## config.mk

```make
export PLATFORM = ihp-sg13g2
export DESIGN_NAME = alarm_controller
export DESIGN_NICKNAME = d
export VERILOG_FILES = /design/src/rtl/alarm_controller.sv
export SDC_FILE = /design/constraint.sdc
export NUM_CORES = 1
export LEC_CHECK = 0
export BUFFER_PORTS_ARGS = -buffer_cell sg13g2_buf_2
export CORE_ASPECT_RATIO = 0.6
export CORE_UTILIZATION = 35
export DETAILED_ROUTE_END_ITERATION = 6
export SETUP_SLACK_MARGIN = 0.3
export SLEW_MARGIN = 20
export SYNTH_ARGS = -nofsm -noshare
export SYNTH_HDL_FRONTEND = slang
export SYNTH_SLANG_ARGS = --single-unit
```

## constraint.sdc

```tcl
create_clock -name clk -period 2.61 [get_ports clk]
set_input_delay 0.522 -clock clk [delete_from_list [all_inputs] [get_ports clk]]
set_output_delay 0.522 -clock clk [all_outputs]
set_load 0.03 [all_outputs]
```

## src/rtl/alarm_controller.sv

```systemverilog
// Alarm-clock controller: alarm-time setting, edge-triggered ringing, timeout, stop and optional snooze.
// Optional feature macro: ALARM_SNOOZE_EN (builds the SNOOZE state, snooze counter and snooze_btn handling).
module alarm_controller #(
  parameter int SNOOZE_MINUTES       = 5,
  parameter int RING_TIMEOUT_MINUTES = 10
) (
  input  logic       clk,
  input  logic       rst_n,
  input  logic       minute_tick,
  input  logic [7:0] cur_hour_bcd,
  input  logic [7:0] cur_min_bcd,
  input  logic       alarm_en,
  input  logic       set_btn,
  input  logic       inc_hour_btn,
  input  logic       inc_min_btn,
  input  logic       snooze_btn,
  input  logic       stop_btn,
  output logic [7:0] alarm_hour_bcd,
  output logic [7:0] alarm_min_bcd,
  output logic       buzzer,
  output logic       setting,
  output logic       snoozing
);

  localparam logic [1:0] IDLE      = 2'd0;
  localparam logic [1:0] SET_ALARM = 2'd1;
  localparam logic [1:0] RINGING   = 2'd2;
`ifdef ALARM_SNOOZE_EN
  localparam logic [1:0] SNOOZE    = 2'd3;
  localparam logic [3:0] SNZ_LIM   = 4'(SNOOZE_MINUTES);
`endif
  localparam logic [3:0] RING_LIM  = 4'(RING_TIMEOUT_MINUTES);

  logic [1:0] state, state_nxt;
  logic       match, match_q;
  logic [3:0] ring_cnt, ring_cnt_nxt;

  function automatic logic [3:0] sat_inc(input logic [3:0] v);
    return (v == 4'hF) ? v : v + 4'd1;
  endfunction

  function automatic logic [7:0] bcd_inc_min(input logic [7:0] v);
    if (v >= 8'h59)           return 8'h00;
    else if (v[3:0] >= 4'd9)  return {v[7:4] + 4'd1, 4'd0};
    else                      return {v[7:4], v[3:0] + 4'd1};
  endfunction

  function automatic logic [7:0] bcd_inc_hour(input logic [7:0] v);
    if (v >= 8'h23)           return 8'h00;
    else if (v[3:0] >= 4'd9)  return {v[7:4] + 4'd1, 4'd0};
    else                      return {v[7:4], v[3:0] + 4'd1};
  endfunction

  assign match = (cur_hour_bcd == alarm_hour_bcd) && (cur_min_bcd == alarm_min_bcd);

`ifdef ALARM_SNOOZE_EN
  logic [3:0] snz_cnt, snz_cnt_nxt;
`else
  logic [4:0] unused_snooze;
  assign unused_snooze = {snooze_btn, 4'(SNOOZE_MINUTES)};
`endif

  // Next-state logic: disable and button transitions take priority over minute ticks.
  always_comb begin
    state_nxt    = state;
    ring_cnt_nxt = ring_cnt;
`ifdef ALARM_SNOOZE_EN
    snz_cnt_nxt  = snz_cnt;
`endif
    case (state)
      IDLE: begin
        if (set_btn)                            state_nxt = SET_ALARM;
        else if (match && !match_q && alarm_en) state_nxt = RINGING;
      end
      SET_ALARM: begin
        if (set_btn) state_nxt = IDLE;
      end
      RINGING: begin
        if (!alarm_en || stop_btn) state_nxt = IDLE;
`ifdef ALARM_SNOOZE_EN
        else if (snooze_btn)       state_nxt = SNOOZE;
`endif
        else if (minute_tick) begin
          ring_cnt_nxt = sat_inc(ring_cnt);
          if (ring_cnt_nxt >= RING_LIM) state_nxt = IDLE;
        end
      end
`ifdef ALARM_SNOOZE_EN
      SNOOZE: begin
        if (!alarm_en || stop_btn) state_nxt = IDLE;
        else if (minute_tick) begin
          snz_cnt_nxt = sat_inc(snz_cnt);
          if (snz_cnt_nxt >= SNZ_LIM) state_nxt = RINGING;
        end
      end
`endif
      default: state_nxt = IDLE;
    endcase
    // Counters only hold a value while in their own state, so every entry starts from zero.
    if (state_nxt != RINGING) ring_cnt_nxt = 4'd0;
`ifdef ALARM_SNOOZE_EN
    if (state_nxt != SNOOZE)  snz_cnt_nxt  = 4'd0;
`endif
  end

  always_ff @(posedge clk or negedge rst_n) begin
    if (!rst_n) begin
      state          <= IDLE;
      match_q        <= 1'b1;
      ring_cnt       <= 4'd0;
      alarm_hour_bcd <= 8'h07;
      alarm_min_bcd  <= 8'h00;
      buzzer         <= 1'b0;
      setting        <= 1'b0;
    end else begin
      state    <= state_nxt;
      match_q  <= match;
      ring_cnt <= ring_cnt_nxt;
      buzzer   <= (state_nxt == RINGING);
      setting  <= (state_nxt == SET_ALARM);
      if (state == SET_ALARM) begin
        if (inc_hour_btn) alarm_hour_bcd <= bcd_inc_hour(alarm_hour_bcd);
        if (inc_min_btn)  alarm_min_bcd  <= bcd_inc_min(alarm_min_bcd);
      end
    end
  end

`ifdef ALARM_SNOOZE_EN
  always_ff @(posedge clk or negedge rst_n) begin
    if (!rst_n) begin
      snz_cnt  <= 4'd0;
      snoozing <= 1'b0;
    end else begin
      snz_cnt  <= snz_cnt_nxt;
      snoozing <= (state_nxt == SNOOZE);
    end
  end
`else
  assign snoozing = 1'b0;
`endif

endmodule

```

## ihp-sg13g2_excerpts/config.mk

```make
# Some lines of ihp-sg13g2/config.mk
# A value set with ?= is a default, which the design's own settings replace.
export DONT_USE_CELLS += \
sg13g2_lgcp_1 \
sg13g2_sighold \
sg13g2_slgcp_1 \
sg13g2_dfrbp_2
export MIN_ROUTING_LAYER    ?= Metal2
export MAX_ROUTING_LAYER    ?= Metal5
```

## ihp-sg13g2_excerpts/tech.lef

```lef
# Some lines of ihp-sg13g2/lef/sg13g2_tech.lef
LAYER Metal1
  TYPE ROUTING ;
  DIRECTION HORIZONTAL ;
  PITCH 0.42 ;
  WIDTH 0.16 ;
END Metal1
LAYER Metal2
  TYPE ROUTING ;
  DIRECTION VERTICAL ;
  PITCH 0.48 ;
  WIDTH 0.20 ;
END Metal2
LAYER Metal3
  TYPE ROUTING ;
  DIRECTION HORIZONTAL ;
  PITCH 0.42 ;
  WIDTH 0.20 ;
END Metal3
LAYER Metal4
  TYPE ROUTING ;
  DIRECTION VERTICAL ;
  PITCH 0.48 ;
  WIDTH 0.20 ;
END Metal4
LAYER Metal5
  TYPE ROUTING ;
  DIRECTION HORIZONTAL ;
  PITCH 0.42 ;
  WIDTH 0.20 ;
END Metal5
# Some lines of ihp-sg13g2/lef/sg13g2_stdcell.lef
SITE CoreSite
  CLASS CORE ;
  SIZE 0.48 BY 3.78 ;
END CoreSite
```

## ihp-sg13g2_excerpts/setRC.tcl

```tcl
# Some lines of ihp-sg13g2/setRC.tcl
# kohm/um and pF/um, for estimates until the routed wires are extracted.
set_layer_rc -layer Metal2 -resistance 2.53519E-03 -capacitance 1.69121E-04
set_layer_rc -layer Metal3 -resistance 1.54329E-03 -capacitance 1.82832E-04
set_layer_rc -layer Metal4 -resistance 6.31424E-04 -capacitance 1.66454E-04
set_layer_rc -layer Metal5 -resistance 6.84051E-04 -capacitance 8.57431E-05
set_wire_rc -signal -resistance 2.07259E-03 -capacitance 1.73072E-04
set_wire_rc -clock -resistance 2.48603E-03 -capacitance 1.44812E-04
```

## ihp-sg13g2_excerpts/cells.lib

```liberty
/* Excerpt of the cell library that the flow read, with its values unchanged. It holds, for a
   selection of cell families, the type with the most instances after synthesis (run 1). It also
   covers part of the worst setup path after synthesis (run 1). Delay tables are given for some arcs
   of that path, cut to the rows and columns near its slews and loads. Where several tables fit an
   arc's edges, the slowest sets its delay; tables that set no delay on this path are left out.
   Further tables are examples, with their first few index points only. Everything else is left out.
   */
/* ihp-sg13g2/lib/sg13g2_stdcell_typ_1p20V_25C.lib */
library (sg13g2_stdcell_typ_1p20V_25C) {
  delay_model : table_lookup;
  capacitive_load_unit (1,pf);
  leakage_power_unit : "1pW";
  time_unit : "1ns";
  voltage_unit : "1V";
  nom_temperature : 25;
  nom_voltage : 1.2;
  operating_conditions (sg13g2_stdcell_typ_1p20V_25C) {
    process : 1;
    temperature : 25;
    voltage : 1.2;
  }
  power_lut_template (POWER_7x7ds1) {
    variable_1 : input_transition_time;
    variable_2 : total_output_net_capacitance;
  }
  lu_table_template (TIMING_DELAY_7x7ds1) {
    variable_1 : input_net_transition;
    variable_2 : total_output_net_capacitance;
  }
  power_lut_template (passive_POWER_7x1ds1) {
    variable_1 : input_transition_time;
  }
  cell (sg13g2_a22oi_1) {
    area : 10.8486;
    pin (Y) {
      direction : "output";
      function : "!((A1*A2)+(B1*B2))";
      timing () {
        related_pin : "B2";
        timing_sense : negative_unate;
        timing_type : combinational;
        when : "(A1 * !A2)";
        cell_fall (TIMING_DELAY_7x7ds1) {
          index_1 ("0.0186, 0.0966, 0.174");
          index_2 ("0.001, 0.0234");
          values ( \
            "0.0346027, 0.128508", \
            "0.0598503, 0.170419", \
            "0.0741788, 0.206527" \
          );
        }
      }
    }
    pin (A1) {
      direction : "input";
      capacitance : 0.00310361;
    }
    pin (A2) {
      direction : "input";
      capacitance : 0.00309569;
    }
    pin (B1) {
      direction : "input";
      capacitance : 0.00303787;
    }
    pin (B2) {
      direction : "input";
      capacitance : 0.00301539;
    }
  }
  cell (sg13g2_and4_1) {
    area : 14.5152;
    pin (X) {
      direction : "output";
      function : "(A*B*C*D)";
      timing () {
        related_pin : "C";
        timing_sense : positive_unate;
        timing_type : combinational;
        cell_rise (TIMING_DELAY_7x7ds1) {
          index_1 ("0.0966, 0.174");
          index_2 ("0.001, 0.0234, 0.039");
          values ( \
            "0.163985, 0.247489, 0.292928", \
            "0.185561, 0.270213, 0.315775" \
          );
        }
      }
    }
    pin (A) {
      direction : "input";
      capacitance : 0.00236977;
    }
    pin (B) {
      direction : "input";
      capacitance : 0.00249579;
    }
    pin (C) {
      direction : "input";
      capacitance : 0.00249119;
    }
    pin (D) {
      direction : "input";
      capacitance : 0.00249915;
    }
  }
  cell (sg13g2_dfrbpq_1) {
    area : 48.9888;
    cell_leakage_power : 510.516;
    pin (Q) {
      direction : "output";
      function : "IQ";
    }
    pin (CLK) {
      direction : "input";
      capacitance : 0.00276968;
      internal_power () {
        rise_power (passive_POWER_7x1ds1) {
          index_1 ("0.0186, 0.0966, 0.174");
          values ( \
            "0.0110468, 0.0106605, 0.0106869" \
          );
        }
      }
    }
    pin (D) {
      direction : "input";
      capacitance : 0.00141962;
    }
    pin (RESET_B) {
      direction : "input";
      capacitance : 0.00508666;
    }
    ff (IQ,IQN) {
      clear : "RESET_B'";
      clocked_on : "CLK";
      next_state : "D";
    }
  }
  cell (sg13g2_inv_1) {
    area : 5.4432;
    cell_leakage_power : 63.0032;
    pin (Y) {
      direction : "output";
      function : "!(A)";
    }
    pin (A) {
      direction : "input";
      capacitance : 0.00286745;
    }
  }
  cell (sg13g2_nand2_1) {
    area : 7.2576;
    cell_leakage_power : 81.2456;
    pin (Y) {
      direction : "output";
      function : "!(A*B)";
    }
    pin (A) {
      direction : "input";
      capacitance : 0.00288593;
    }
    pin (B) {
      direction : "input";
      capacitance : 0.00297812;
    }
  }
  cell (sg13g2_nor4_1) {
    area : 10.8864;
    pin (Y) {
      direction : "output";
      function : "!(A+B+C+D)";
      timing () {
        related_pin : "B";
        timing_sense : negative_unate;
        timing_type : combinational;
        cell_rise (TIMING_DELAY_7x7ds1) {
          index_1 ("0.0186, 0.0966, 0.174");
          index_2 ("0.001, 0.0234");
          values ( \
            "0.110973, 0.377816", \
            "0.136035, 0.404107", \
            "0.152795, 0.425111" \
          );
        }
      }
    }
    pin (A) {
      direction : "input";
      capacitance : 0.00298675;
    }
    pin (B) {
      direction : "input";
      capacitance : 0.003003;
    }
    pin (C) {
      direction : "input";
      capacitance : 0.00297233;
    }
    pin (D) {
      direction : "input";
      capacitance : 0.00283259;
    }
  }
  cell (sg13g2_o21ai_1) {
    area : 9.072;
    cell_leakage_power : 126.64;
    pin (Y) {
      direction : "output";
      function : "!((A1+A2)*B1)";
      internal_power () {
        related_pin : "B1";
        rise_power (POWER_7x7ds1) {
          index_1 ("0.0186, 0.0966, 0.174");
          index_2 ("0.001, 0.0234, 0.039");
          values ( \
            "0.00172614, 0.00224959, 0.00224182", \
            "0.00156982, 0.00200902, 0.00204874", \
            "0.00172095, 0.00186158, 0.00200056" \
          );
        }
      }
    }
    pin (A1) {
      direction : "input";
      capacitance : 0.00337155;
    }
    pin (A2) {
      direction : "input";
      capacitance : 0.0033406;
    }
    pin (B1) {
      direction : "input";
      capacitance : 0.00320963;
    }
  }
  cell (sg13g2_xor2_1) {
    area : 14.5152;
    pin (X) {
      direction : "output";
      function : "(A^B)";
      timing () {
        related_pin : "A";
        timing_sense : positive_unate;
        timing_type : combinational;
        when : "!B";
        cell_fall (TIMING_DELAY_7x7ds1) {
          index_1 ("0.0186, 0.0966");
          index_2 ("0.001, 0.0234");
          values ( \
            "0.0876569, 0.14919", \
            "0.116582, 0.179129" \
          );
        }
      }
    }
    pin (A) {
      direction : "input";
      capacitance : 0.00574527;
    }
    pin (B) {
      direction : "input";
      capacitance : 0.00513561;
    }
  }
}
```

; ---- The excerpt's cells in the synthesized netlist (run 1)
[synth_cell_usage]
columns = lib_cell, count, area_um2
row1 = dfrbpq_1, 20, 979.8
row2 = o21ai_1, 16, 145.2
row3 = inv_1, 14, 76.2
row4 = nand2_1, 12, 87.1
row5 = xor2_1, 10, 145.2
row6 = nor4_1, 4, 43.5
row7 = and4_1, 3, 43.5
row8 = a22oi_1, 2, 21.7
row9 = other types (21), 74, 796.5
row10 = all cells, 155, 2338.7

; ---- Slew, load and delay along the worst setup path after synthesis (run 1)
; Ideal clock, no wire load.
[synth_path_start]
path_type = input-to-reg
input_arrival_ns = 0.5220
[synth_path_arcs]
columns = lib_cell, arc, edge_in_out, input_transition_ns, output_load_pF, arc_delay_ns, t_out_ns
row1 = xor2_1, A -> X, fall -> fall, 0.0000, 0.0060, 0.0945, 0.6165
row2 = nor4_1, B -> Y, fall -> rise, 0.0846, 0.0025, 0.1505, 0.7670
row3 = and4_1, C -> X, rise -> rise, 0.1098, 0.0089, 0.1973, 0.9643
row4 = a22oi_1, B2 -> Y, rise -> fall, 0.0623, 0.0109, 0.0943, 1.0587
row5 = a221oi_1, B2 -> Y, fall -> rise, 0.0917, 0.0014, 0.1381, 1.1968
[synth_capture]
arrival_time_ns = 1.1968
t_required_ns = 2.4712
setup_slack_ns = 1.2744

==> impl_metrics.yaml, run 1 <==
routing:
  drt_iter0_drc: 67
  viasPerCell: 5.87
  finalWirelength_um: 4750
  wl_per_cell_um: 23.8
  wl_metal2_um: 2430
  metal3_length_um: 2250
  vias: 1168
  wl_metal4_um: 64
  drtPass1Iterations: 6
  highest_layer: "Metal5"
  ant_nets: 0
  post-route-drc-count: 0
clocking:
  cts-root-buf: "buf_4"
  insertion_delay_ns: 0.19
  cts_hold_buffers: 0
  htreeDepth: 2
  postCtsSetupRepairBufs: 0
  cts_buffers: 5
  cts_tree: "built"
  clk_path_buf_depth: 2
  clkSinkCount: 20
  cts_resized: 0
  clk_pin_slew_ns: 0.04
sta:
  tns_ns: 0
  drv_fanout: 0
  period_needed_ns: 1.36
  finClkSkew_ns: 0.00308
  tightestPinTransition_ns: 0.246
  slew_headroom: 0.902
  period_share: 0.519
  hold_viol: 0
  timing.fmax_mhz: 738
  hold_slack_ns: 0.289
  setup_ws_ns: 1.25
  grt_setup_unrepaired: "false"
  finalSetupViolCount: 0
  finalMaxSlewViolations: 0
grt:
  grt_pass1_vias: 1227
  global_route.overflow_total: 0
  grt_pass1_wl_um: 7720
  grt_usage: 0.0505
  antenna_found_initial: 0
  grt_max_degree: 9
synthesis:
  netlist_instances: 155
  yosys.area.top_type: "dfrbpq_1"
  yosysTopAreaCellShare: 0.419
  yosysSeqAreaShare: 0.419
  ys_ff_latch: 20
  synth_warnings: 1
  synth-compound-area-share: 0.159
  syn_area_per_cell_sq_um: 15.1
  ys_types: 29
  synth_comb_area_leader: "simple AND/OR/NAND/NOR gates"
  synthTopCellsByArea: "dfrbpq_1 (42%), o21ai_1 (6.2%), xor2_1 (6.2%), nand2_1 (3.7%), a21oi_1 (3.5%)"
  synthXorXnorAreaFrac: 0.0869
  synth-simple-area-share: 0.243
  synth_mux_area_frac: 0.0155
  syn_area_sq_um: 2340
power:
  p_int_mw: 0.798
  pwr-share-clk: 0.112
  swShare: 0.348
  power.switching_mw: 0.427
  vdd_ir_drop_max_v: 0.00442
  pwr-share-comb: 0.388
  power_mw: 1.23
  p_leak_nw: 238
  power_density_nw_per_um2: 450
  seq_power_share: 0.500
floorplan:
  nWellTaps: 0
  initial_core_util: 0.368
  die-area_sq_um: 13800
  die_w_um: 141
  core_sq_um: 6360
  die_h_um: 98.3
  num_io_pins: 44
  rows: 16
setup_path:
  worst-setup-path-type: "in -> reg"
  crit_path_top_delay_cell: "and4_1"
  crit_arrival_ns: 1.40
  cp.required_ns: 2.66
  end_kind: "flop"
  slowest_delay_ns: 0.22
  crit_path_start_kind: "input port"
  path_max_fanout: 3
  path_cells: "buf_2, xor2_1, nor4_2, and4_1, a22oi_1, a221oi_1"
layout:
  fillers: 395
  num_antenna_cells: 0
  drive_gt1_frac: 0.226
  final_area_sq_um: 2730
  multi_input_area_sq_um: 1180
  synthToLayoutAreaGrowth_pct: 16.5
  nets: 226
  register_area_sq_um: 980
placed_design:
  placedInstanceArea_sq_um: 2650
  dpl_worst_slack_ns: 1.06
  dpl.hpwl_um: 3860
  gp_congestion: 0.512
  io_buffers: 38
worst_hold_path:
  hp-class: "reg -> reg"
flow_run:
  cap_violations: 0
run_status:
  status: "finished clean"
## layer usage
metal | global-route usage | vias up
Metal1 | - | 636
Metal2 | 0.121 | 506
Metal3 | 0.0859 | 22
Metal4 | 0 | 4
Metal5 | 0 | -
## final timing paths
path,to,start,slack [ns],cells past startpoint
min in group asynchronous,alarm_hour_bcd[2],rst_n,0.57,1
max reg2reg,ring_cnt[2],alarm_min_bcd[6],1.37,5
min reg2reg,setting,buzzer,0.29,1
min,setting,buzzer,0.29,1
max,ring_cnt[2],cur_min_bcd[3],1.25,6
max in group asynchronous,alarm_hour_bcd[4],rst_n,1.72,2
## critical path: cells and delay by family
kind	cells	cell delay [ns]
simple gates	2	0.43
compound gates	2	0.29
xor+xnor	1	0.10
buf+inv	1	0.06
## Yosys cell counts
cell type  instances
a21o_1             4
dfrbpq_1          20
inv_1             14
and2_1             6
o21ai_1           16
nor4_1             4
buf_1              4
a221oi_1           5
and4_1             3
nand3b_1           1
mux2_1             2
nor2_1            10
nor3_1             3
a22oi_1            2
nor4_2             2
and3_1             1
nand3_1            7
buf_4              3
nand2b_1           1
xnor2_1            4
nor2b_1            4
nand4_1            2
xor2_1            10
buf_8              1
tielo              1
or2_1              3
or3_1              1
a21oi_1            9
nand2_1           12
## metrics by stage
stage	instances	util
2_1_floorplan	158	-
3_3_place_gp	194	0.417
3_5_place_dp	194	0.417
4_1_cts	199	0.429
5_1_grt	199	0.429
6_report	199	0.429
## state kept, by name, summed over array words and instances (netlist names)
name	count
alarm_hour_bcd	6
alarm_min_bcd	7
buzzer	1
match_q	1
ring_cnt	4
setting	1
## power groups by stage
stage	combinational [mW]	clock, mW	sequential, mW
CTS	0.478	0.140	0.615
global placement	0.474	0	0.617
finish	0.475	0.137	0.613
floorplan	0.306	0	0.664
detailed placement	0.478	0	0.619
global route	0.523	0.151	0.629
## cell type report
type                    instances  area share
multi-input cells             112       0.433
clock buffers                   5      0.0266
flip-flops and latches         20       0.360
tie cells                       4      0.0107
inverters                      14      0.0280
repair buffers                 44       0.142
## placed cells by master, fill, tap and decap left out
master,netlist,final
or3_1,1,1
buf_4,3,5
xor2_1,10,10
or2_1,3,3
buf_2,0,38
mux2_1,2,2
tielo,1,4
xnor2_1,4,4
and2_1,6,6
nand2b_1,1,1
and3_1,1,1
nand3_1,7,7
o21ai_1,16,16
and4_1,3,3
a21o_1,4,4
a22oi_1,2,2
nand3b_1,1,1
buf_1,4,6
nor2_1,10,10
nand4_1,2,2
inv_1,14,14
nor4_1,4,4
dfrbpq_1,20,20
nor2b_1,4,4
nor4_2,2,2
a221oi_1,5,5
nor3_1,3,3
nand2_1,12,12
a21oi_1,9,9
## kinds of logic after synthesis
| logic type | after synthesis |
|---|---|
| DFF | 20 |
| muxes | 2 |
| and+or+nand+nor | 60 |
| AOI/OAI and AO/OA | 36 |
| buffers and inverters | 22 |
| xor gates and xnor gates | 14 |
| other | 1 |
Power figures use the tool's default switching activity.
==> run 2, diff against run 1 <==
Clock period 2.61 ns to 1.2 ns, I/O delays scaled along.
==> run 2 against run 1 <==
Against the previous run:
- die area unchanged
- critical endpoint unchanged
- count of clock-buffer cells in the layout rose by 3
- design area is 18% higher
- worst hold slack got worse by 0.050 ns
- critical path depth fell by 1
- first-iteration DRC count shrank 37%
- register-to-register slack worse by 1.3 ns
- clock skew up 0.0014 ns
- combinational power grew to 3.3 times the previous value
==> impl_metrics.yaml, run 2 (synthesis results as in run 1) <==
routing:
  ant_nets: 0
  drt_iter0_drc: 42
  viasPerCell: 5.51
  wl_per_cell_um: 22.3
  post-route-drc-count: 0
  vias: 1256
  finalWirelength_um: 5080
  drtPass1Iterations: 4
sta:
  hold_viol: 0
  timing.fmax_mhz: 869
  drv_fanout: 0
  finClkSkew_ns: 0.00445
  tightestPinTransition_ns: 0.291
  period_share: 0.959
  finalSetupViolCount: 0
  slew_headroom: 0.884
  period_needed_ns: 1.15
  tns_ns: 0
  finalMaxSlewViolations: 0
  grt_setup_unrepaired: "true"
power:
  power.switching_mw: 1.04
  swShare: 0.326
  p_leak_nw: 216
  vdd_ir_drop_max_v: 0.0129
  pwr-share-clk: 0.105
  seq_power_share: 0.404
  pwr-share-comb: 0.491
  power_density_nw_per_um2: 998
  p_int_mw: 2.16
run_status:
  status: "finished clean"
setup_path:
  crit_path_end: "ring_cnt[2]"
  worst-setup-path-type: "reg -> reg"
  reg2reg_to: "ring_cnt[2]"
  rrSetupSlack_ns: 0.05
  end_kind: "flop"
  reg2regPathDepth: 5
  crit_arrival_ns: 1.20
  cp.required_ns: 1.25
  r2r-start: "alarm_min_bcd[3]"
  path_max_fanout: 3
  crit_path_start_kind: "flop"
  critical_path.startpoint: "alarm_min_bcd[3]"
floorplan:
  core_sq_um: 6360
  nWellTaps: 0
  initial_core_util: 0.368
  die-area_sq_um: 13800
  die_w_um: 141
  num_io_pins: 44
  die_h_um: 98.3
  rows: 16
layout:
  drive_gt1_frac: 0.382
  synthToLayoutAreaGrowth_pct: 37.3
  nets: 252
  post-route-util: 0.505
  fillers: 381
  largest_register_ffs: 7
  largestRegisters: "alarm_min_bcd: 7 flops, alarm_hour_bcd: 6 flops, ring_cnt: 4 flops"
  stdcell_count: 228
  mostFrequentLayoutCells: "buf_2 (35), buf_1 (21), o21ai_1 (16)"
  num_antenna_cells: 0
  top_register: "alarm_min_bcd"
  final_area_sq_um: 3210
  final_common_cell: "buf_2"
clocking:
  htreeDepth: 2
  cts_hold_buffers: 0
  insertion_delay_ns: 0.19
  cts_tree: "built"
  clkSinkCount: 20
  clk_pin_slew_ns: 0.04
  cts_buffers: 5
  clk_path_buf_depth: 2
  cts-root-buf: "buf_4"
grt:
  grt_pass1_vias: 1339
  grt_pass1_wl_um: 8050
  antenna_found_initial: 0
  grt_max_degree: 9
  grt_usage: 0.0530
  global_route.overflow_total: 0
placed_design:
  placedInstanceArea_sq_um: 2760
  io_buffers: 38
  dpl.hpwl_um: 4110
  dp.cells: 206
  gp_congestion: 0.506
worst_hold_path:
  hp-class: "in -> reg"
flow_run:
  cap_violations: 0
[run 2: layer usage]
layer,routed length (um),vias to the layer above,global-route usage
Metal4,42,2,0
Metal5,4,-,0
Metal2,2630,550,0.122
Metal1,-,690,-
Metal3,2410,14,0.0933
[run 2: worst min-delay path by stage]
stage          slack [ns]           to   startpoint  cells after the start
6_report             0.24      setting      set_btn                      3
5_1_grt              0.24      setting      set_btn                      3
3_3_place_gp         0.30      setting       buzzer                      1
2_1_floorplan        0.30  ring_cnt[1]  ring_cnt[1]                      2
4_1_cts              0.23      setting      set_btn                      3
3_5_place_dp         0.30      setting       buzzer                      1
[run 2: critical path, cell delays in order, from the launching register on]
cell and delay [ns]:
dfrbpq_2 0.19, xor2_1 0.11, nor4_2 0.19, and4_2 0.24
a22oi_1 0.12, a221oi_1 0.16
[run 2: cell type report]
type                            count  area (sq um)  area share
Sequential cell                    20          1000       0.312
Clock buffer                        8          94.3      0.0294
Tie cell                            4          29.0     0.00904
Inverter                           14          85.3      0.0266
Multi-Input combinational cell    112          1230       0.384
Timing Repair Buffer               70           767       0.239
[run 2: what timing repair did]
action | 4_1_cts | 5_1_grt
cloned | 0 | 0
setup buffers | 6 | 8
pin swaps | 10 | 16
endpoints found under the setup margin | 26 | 28
gates resized for setup | 31 | 25
[run 2: through the flow]
stage	power, mW	setup WS (ns)	hold WS (ns)
global placement	2.45	-0.0406	0.298
global route	3.40	-0.00898	0.239
detailed placement	2.46	-0.0318	0.297
finish	3.21	0.0488	0.239
CTS	3.02	0.0844	0.232
floorplan	2.17	0.128	0.295
[run 2: power by group through the flow]
stage,clock (mW),sequential [mW],combinational (mW)
after floorplan,0,1.47,0.695
after global placement,0,1.30,1.15
after detailed placement,0,1.30,1.16
after CTS,0.349,1.29,1.39
after global routing,0.381,1.31,1.70
final,0.337,1.29,1.57
